$ cat src/rtl/alu_operand_stage_pkg.sv
// Shared ALU control codes, select encodings and register-file sizing
// for the operand stage and anything that drives or checks it.
package alu_operand_stage_pkg;

   localparam int unsigned NREG_DEFAULT = 32;
   localparam int unsigned XLEN         = 32;

   typedef enum logic [3:0] {
      OP_AND = 4'b0000,
      OP_OR  = 4'b0001,
      OP_ADD = 4'b0010,
      OP_SUB = 4'b0110,
      OP_SLT = 4'b0111,
      OP_NOR = 4'b1100
   } alu_op_e;

   typedef enum logic [1:0] {
      SEL_AND  = 2'b00,
      SEL_OR   = 2'b01,
      SEL_SUM  = 2'b10,
      SEL_LESS = 2'b11
   } alu_sel_e;

   typedef struct packed {
      logic     ainvert;
      logic     binvert;
      logic     cin;
      alu_sel_e s;
      logic     err;
   } alu_ctrl_t;

   // Unknown codes fall back to AND and raise err.
   function automatic alu_ctrl_t decode_op(input logic [3:0] op);
      alu_ctrl_t c;
      c = '{ainvert: 1'b0, binvert: 1'b0, cin: 1'b0, s: SEL_AND, err: 1'b0};
      case (op)
         OP_AND:  c.s = SEL_AND;
         OP_OR:   c.s = SEL_OR;
         OP_ADD:  c.s = SEL_SUM;
         OP_SUB:  begin c.binvert = 1'b1; c.cin = 1'b1; c.s = SEL_SUM;  end
         OP_SLT:  begin c.binvert = 1'b1; c.cin = 1'b1; c.s = SEL_LESS; end
         OP_NOR:  begin c.ainvert = 1'b1; c.binvert = 1'b1; c.s = SEL_AND; end
         default: c.err = 1'b1;
      endcase
      return c;
   endfunction

endpackage

$ cat src/rtl/regfile_2r1w.sv
// Register file: two combinational read ports with same-cycle write
// forwarding, one synchronous write port. Register 0 is hardwired to zero.
module regfile_2r1w
   import alu_operand_stage_pkg::*;
#(
   parameter int unsigned NREG = NREG_DEFAULT,
   parameter int unsigned AW   = (NREG > 1) ? $clog2(NREG) : 1
) (
   input  logic            clk,
   input  logic            rst,
   input  logic            wr_en,
   input  logic [AW-1:0]   wr_addr,
   input  logic [XLEN-1:0] wr_data,
   input  logic [AW-1:0]   ra_addr,
   output logic [XLEN-1:0] ra_data,
   input  logic [AW-1:0]   rb_addr,
   output logic [XLEN-1:0] rb_data
);

   logic [XLEN-1:0] mem [NREG];

   // Clear everything on reset; otherwise commit writes to nonzero registers.
   always_ff @(posedge clk) begin
      if (rst) begin
         for (int unsigned i = 0; i < NREG; i++) mem[i] <= '0;
      end else if (wr_en && (wr_addr != '0)) begin
         mem[wr_addr] <= wr_data;
      end
   end

   // Port A read: zero for r0, forward a same-cycle write, else storage.
   always_comb begin
      ra_data = '0;
      if (ra_addr != '0) begin
         if (wr_en && (wr_addr == ra_addr)) ra_data = wr_data;
         else                               ra_data = mem[ra_addr];
      end
   end

   // Port B read: same rules as port A.
   always_comb begin
      rb_data = '0;
      if (rb_addr != '0) begin
         if (wr_en && (wr_addr == rb_addr)) rb_data = wr_data;
         else                               rb_data = mem[rb_addr];
      end
   end

endmodule

$ cat src/rtl/alu_operand_stage.sv
// ALU operand stage: reads sources from the register file, selects the
// immediate, decodes the ALU control code and holds the result in a
// one-deep valid/ready output register.
module alu_operand_stage
   import alu_operand_stage_pkg::*;
#(
   parameter int unsigned NREG = NREG_DEFAULT
) (
   input  logic        clk,
   input  logic        rst,
   input  logic        in_valid,
   output logic        in_ready,
   input  logic [3:0]  in_op,
   input  logic [4:0]  in_rs,
   input  logic [4:0]  in_rt,
   input  logic        in_use_imm,
   input  logic [15:0] in_imm,
   input  logic        wr_en,
   input  logic [4:0]  wr_addr,
   input  logic [31:0] wr_data,
   output logic        out_valid,
   input  logic        out_ready,
   output logic [31:0] a,
   output logic [31:0] b,
   output logic        cin,
   output logic        Ainvert,
   output logic        Binvert,
   output logic [1:0]  s,
   output logic        err
);

   localparam int unsigned AW = (NREG > 1) ? $clog2(NREG) : 1;

   logic [XLEN-1:0] rs_data;
   logic [XLEN-1:0] rt_data;
   logic [XLEN-1:0] b_next;
   alu_ctrl_t       ctrl_next;
   alu_ctrl_t       ctrl_q;
   logic            accept;

   regfile_2r1w #(
      .NREG (NREG),
      .AW   (AW)
   ) u_regfile (
      .clk     (clk),
      .rst     (rst),
      .wr_en   (wr_en),
      .wr_addr (wr_addr[AW-1:0]),
      .wr_data (wr_data),
      .ra_addr (in_rs[AW-1:0]),
      .ra_data (rs_data),
      .rb_addr (in_rt[AW-1:0]),
      .rb_data (rt_data)
   );

   assign in_ready = !out_valid || out_ready;
   assign accept   = in_valid && in_ready;

   // Operand B selection and control decode for the incoming request.
   always_comb begin
      b_next    = in_use_imm ? {{16{in_imm[15]}}, in_imm} : rt_data;
      ctrl_next = decode_op(in_op);
   end

   // One-deep output register: load on accept, drain on consume, hold otherwise.
   always_ff @(posedge clk) begin
      if (rst) begin
         out_valid <= 1'b0;
         a         <= '0;
         b         <= '0;
         ctrl_q    <= '{ainvert: 1'b0, binvert: 1'b0, cin: 1'b0, s: SEL_AND, err: 1'b0};
      end else if (accept) begin
         out_valid <= 1'b1;
         a         <= rs_data;
         b         <= b_next;
         ctrl_q    <= ctrl_next;
      end else if (out_ready) begin
         out_valid <= 1'b0;
      end
   end

   assign Ainvert = ctrl_q.ainvert;
   assign Binvert = ctrl_q.binvert;
   assign cin     = ctrl_q.cin;
   assign s       = ctrl_q.s;
   assign err     = ctrl_q.err;

endmodule

$ cat config.mk
export PLATFORM = ihp-sg13g2
export DESIGN_NAME = alu_operand_stage
export DESIGN_NICKNAME = d
export VERILOG_FILES = /design/src/rtl/alu_operand_stage_pkg.sv /design/src/rtl/regfile_2r1w.sv /design/src/rtl/alu_operand_stage.sv
export SDC_FILE = /design/constraint.sdc
export NUM_CORES = 2
export LEC_CHECK = 0
export BUFFER_PORTS_ARGS = -buffer_cell sg13g2_buf_2
export CORE_MARGIN = 20
export CORE_UTILIZATION = 54
export CTS_BUF_LIST = sg13g2_buf_4
export DETAILED_ROUTE_END_ITERATION = 8
export PLACE_DENSITY = 0.73
export SETUP_SLACK_MARGIN = 0.3
export SLEW_MARGIN = 10
export SYNTH_ARGS = -nofsm -noshare
export SYNTH_HDL_FRONTEND = slang
export SYNTH_SLANG_ARGS = --single-unit
$ cat constraint.sdc
create_clock -name clk -period 2.67 [get_ports clk]
set_input_delay 0.1335 -clock clk [delete_from_list [all_inputs] [get_ports clk]]
set_output_delay 0.1335 -clock clk [all_outputs]
set_load 0.01 [all_outputs]
# Word level (Yosys, flattened, before mapping)
# Memory sizes are Yosys's and may differ from the RTL's.
# Index checks and enable logic that the tools add are counted.
# op_classes
addsub	0
n_mul	0
div_mod_pow	0
n_lt_le_gt_ge	0
n_eq_ne	7
n_shift	0
n_mux	20
bitwise_logic	0
n_reduce_logical	16
# op_table
cell	n
$mux W32	6
$reduce_or A32 Y1	1
$reduce_bool A5 Y1	3
$mux W1	12
$eq A5 B5 Y1	2
$eq A4 B3 Y1 const B	2
$pmux W2 S3	1
$reduce_or A6 Y1	1
$mux W5	1
$eq A4 B1 Y1 const B	1
$eq A4 B2 Y1 const B	1
$eq A4 B4 Y1 const B	1
$logic_and A1 B1 Y1	4
$logic_not A4 Y1	1
$reduce_or A2 Y1	2
$reduce_or A3 Y1	1
$reduce_bool A2 Y1	1
$logic_not A1 Y1	1
$logic_or A1 B1 Y1	1
# totals
register_bits	71
latchBits	0
ram_bits	1024
mem_bits_ro	0
in_bits	73
output_inout_bits	72
n_memories	1
# memory_table
memory	depth	width	read_ports	rd_ports_with_merged_regs	write_ports	line	text
u_regfile.mem	32	32	2	0	32	regfile_2r1w.sv:20	logic [XLEN-1:0] mem [NREG];

# Depth between registers and ports, before layout
# logic_depth
word_depth	7
ltp_mapped	11

# Cells and area by module
# A second synthesis with hierarchy kept.
# hier_totals
cells_unflattened	6557
area_unflattened_um2	117897.3
# by_module_without_submodules
mod	instances	cells_each	area_each_um2
regfile_2r1w	1	6182	111799.1
alu_operand_stage	1	375	6098.2

# Worst setup path after synthesis
# Ideal clock, no wire load.
# synth_path
path_kind	input to register
start	input in_rs[0]
end	register a[18]
setup_ps	125
arrival_time_ps	1120
required_ps	2545
setup_slack_ps	1426
stages	7
path_cell_list	buf_4 buf_8 buf_4 buf_2 mux4_1 a221oi_1 o21ai_1
# synth_between
elab_chain_len	4
word_cells_on_any_way	6
cone_classes	eq/ne (1); mux (2); reduce/logical (2); memory (1)
# synth_rtl
item	line	text
from (decl)	alu_operand_stage.sv:14	input logic [4:0] in_rs,
parallel branches: the longest is 3 deep, another holds $mem_v2 Z32 W32	-	
$mux W32 *	regfile_2r1w.sv:34	if (ra_addr != '0) begin
to (signal assigned)	alu_operand_stage.sv:74	a <= rs_data;
to (decl)	alu_operand_stage.sv:23	output logic [31:0] a,
# Every way passes the cells marked *.
# A chain may end at the register's enable or synchronous reset.

# Worst setup path after layout
# layout_path
start	register out_valid
end	register a[12]
# layout_between
elab_chain_len	3
# layout_rtl
item	line	text
from (decl)	alu_operand_stage.sv:21	output logic out_valid,
from (signal assigned)	alu_operand_stage.sv:68	out_valid <= 1'b0;
from (signal assigned)	alu_operand_stage.sv:73	out_valid <= 1'b1;
from (signal assigned)	alu_operand_stage.sv:78	out_valid <= 1'b0;
$logic_not A1 Y1	alu_operand_stage.sv:56	assign in_ready = !out_valid || out_ready;
$logic_or A1 B1 Y1	alu_operand_stage.sv:56	
$logic_and A1 B1 Y1	alu_operand_stage.sv:57	assign accept = in_valid && in_ready;
# Every way passes these cells.

==> summary.md <==
| Metric | Value |
|---|---|
| CTS Buf Count | `239` |
| IO Count | `145` |
| Placed cell area | `121000 sq um` |
| Area leader, netlist | `dfrbpq_1` |
| Slew Limit Fails | `0` |
| Dominant synthesized flop cell | `dfrbpq_1` |
| DRC errors left | `0` |
| # Post-CTS Setup Buffers | `0` |
| Die area | `248000 sq um` |
| Post-Syn Instances | `6320` |
| Kind of critical path | `reg2reg` |
| CTS tree | `built` |
| CTS H-tree depth | `5` |
| Total GRT Usage | `0.153` |
| Data required, critical path | `3.21 ns` |
| Static leakage | `5630 nW` |
| Min Tclk post-route | `2.06 ns` |
| Unrepaired setup endpoints after global routing | `false` |
| Most frequent cells in the layout | `nand2_1 (2084), o21ai_1 (1107), dfrbpq_1 (1063), tiehi (1063), buf_1 (868)` |
| Register bit total from synthesis | `1063` |
| Initial Util | `0.545` |
| Mean post-synth cell area | `17.9 sq um` |
| Reg-to-reg slack, setup | `0.61 ns` |
| Layout Nets | `8248` |
| Post-Route Setup TNS | `0 ns` |
| I/O Buffers | `144` |
| Pwr Density | `255 nW/um^2` |
| Total power | `32.3 mW` |
| Final core occ | `0.610` |
| Synthesized area | `113000 sq um` |
| Vias per cell | `6.71` |
| Die height | `498 microns` |
| Hold Path Sink | `u_regfile.mem[20][18]$_SDFFCE_PN0P_` |
| FP Rows | `120` |
| Initial DRC count | `5212` |
| Placed insts | `7839` |
| Drt wl/cell | `36.8 microns` |
| Vias in the first global route | `52346` |
| Setup crit end kind | `flop` |
| Synth cell types | `34` |
| Core region area | `207000 sq um` |
| Critical Path Source Type | `flop` |
| Hold WC Path Type | `in2reg` |
| Routed WL | `305000 microns` |
| Critical path arrival | `2.60 ns` |
| Crit Path Max Fanout | `8` |
| Reg2reg start | `out_valid$_SDFFE_PP0P_` |
| Top cell type's share of synthesized area | `0.461` |
| Layout cell share with drive strength beyond 1 | `0.0723` |
| Min-delay src | `wr_addr[4]` |
| Antenna-violating nets left | `0` |
| Root Buffer Master | `buf_4` |
| Filler cells | `10652` |
| Final period util | `0.770` |
| Worst IR Drop VDD | `8.35 mV` |
| DR vias | `55648` |
| Failing checks | `max-fanout violations` |
| Most area-consuming cells after synthesis | `dfrbpq_1 (46%), mux4_1 (14%), nand2_1 (13%)` |
| Tapcells | `0` |
| Clk sinks | `1063` |
| Final non-filler cell total | `8291` |
| FF-to-FF path depth | `7` |
| Worst-path clk slew | `0.06 ns` |
| Clk_skew | `0.0400 ns` |
| Clk buf depth | `4` |
| Most common cell after layout, fill and taps aside | `nand2_1` |
| Largest net degree at the start of global routing | `17` |
| Grt ovf | `0` |
| Seq/Total Area, Yosys | `0.461` |
| Final instance area | `126000 sq um` |
| Status | `complete, but fails checks` |
| Final hold violation count | `0` |
| Gpl congestion | `0.606` |
| First-pass GRT wire length | `433000 microns` |
| Initial antenna violation count | `2` |
| Cells on Worst Hold Path | `6` |
| Maxcap violations | `0` |
| Die width | `498 microns` |
| Max-fanout violation count | `2` |
| Slew @ Worst Pin | `0.971 ns` |
| Final Setup Violations | `0` |
| FMAX | `487 MHz` |
| Detailed placement HPWL | `238000 microns` |
| Synthesis-to-finish area growth | `11.9%` |
| Critical R2R Capture | `a[12]$_SDFFE_PP0P_` |
| Yosys warns | `1` |
| Drt pass-1 iters | `5` |
| Worst skew pair latency | `0.67 ns` |
| Slew Limit Headroom | `0.613` |
## state kept, by name (all words and copies together) (netlist names)
signal         count
a                 32
err                1
u_regfile.mem    992
Ainvert            1
Binvert            1
out_valid          1
cin                1
b                 32
s                  2
## worst max path at each step
stage | cells after the start | from | slack [ns] | endpoint
final | 7 | out_valid$_SDFFE_PP0P_ | 0.61 | a[12]$_SDFFE_PP0P_
after global routing | 7 | out_valid$_SDFFE_PP0P_ | 0.55 | a[2]$_SDFFE_PP0P_
after CTS | 10 | rst | 0.76 | u_regfile.mem[2][12]$_SDFFCE_PN0P_
after detailed placement | 9 | wr_en | 0.37 | u_regfile.mem[2][14]$_SDFFCE_PN0P_
after global placement | 9 | wr_en | 0.45 | u_regfile.mem[29][6]$_SDFFCE_PN0P_
after floorplan | 7 | in_rs[0] | 1.43 | a[18]$_SDFFE_PP0P_
## per-stage QoR
step           hold slack, ns  worst slack (ns)
6_report               0.0681             0.615
5_1_grt               0.00528             0.551
2_1_floorplan           0.237              1.43
3_5_place_dp            0.288             0.371
3_3_place_gp            0.285             0.447
4_1_cts              0.000591             0.760
## synthesized netlist by cell type, types with 2 or more instances
cell and n:
nand2_2 2, nor3_1 29, dfrbpq_1 1063, xor2_1 2, a221oi_1 91, xnor2_1 8
buf_4 104, buf_16 2, nor2_1 119, a21o_1 4, and2_1 11, a22oi_1 137
nor3_2 3, mux2_1 150, mux4_1 415, a21oi_1 66, o21ai_1 1107, inv_1 13
and3_1 2, nand3b_1 9, nand2_1 2084, buf_2 150, nor2b_1 39, nand4_1 45
nand2b_1 67, or2_1 17, nand3_1 97, nor4_1 10, buf_8 194, buf_1 276
## cell families after synthesis
logic type      Yosys count  synth area share
compound gates         1406             0.120
xor+xnor                 10           0.00128
buf+inv                 739            0.0850
flops                  1063             0.461
mux                     565             0.164
other cells               1         0.0000642
simple gates           2536             0.170
## critical path, cell delays in order, from the launching register on
cell,delay [ns]
dfrbpq_1,0.21
nand2b_1,0.11
nand2_1,0.41
nor4_1,0.28
buf_1,0.33
buf_2,0.30
nand3_1,0.21
o21ai_1,0.07
## report_power, final
part / switching [mW] / total, mW / internal [mW]
sequential: 0.115 / 21.8 / 21.7
clock: 4.31 / 7.81 / 3.49
combinational: 1.51 / 2.67 / 1.16
## routing by layer
metal   wire length [microns]  share of wire  vias up  GRT usage
Metal5                   2650         0.0087        -    0.00356
Metal2                 138000           0.45    26233      0.355
Metal3                 137000           0.45     3231      0.249
Metal1                      -              -    26056          -
Metal4                  27100          0.089      128     0.0139
## what timing repair did
| action | CTS | global route |
|---|---|---|
| resized for setup | 0 | 0 |
| hold endpoints to repair | 687 | 14 |
| hold buffers | 87 | 8 |
## final cells by class
cell class	instances	area [sq um]	area share
multi-input cells	4517	51400	0.406
diodes	1	5.44	0.0000430
tie cells	1063	7710	0.0610
clock inverters	115	720	0.00569
clock buffers	241	3500	0.0277
flip-flops and latches	1063	52100	0.412
inverters	13	70.8	0.000559
repair buffers	1278	11000	0.0872
Note: power is estimated with default switching activity, not from simulation.
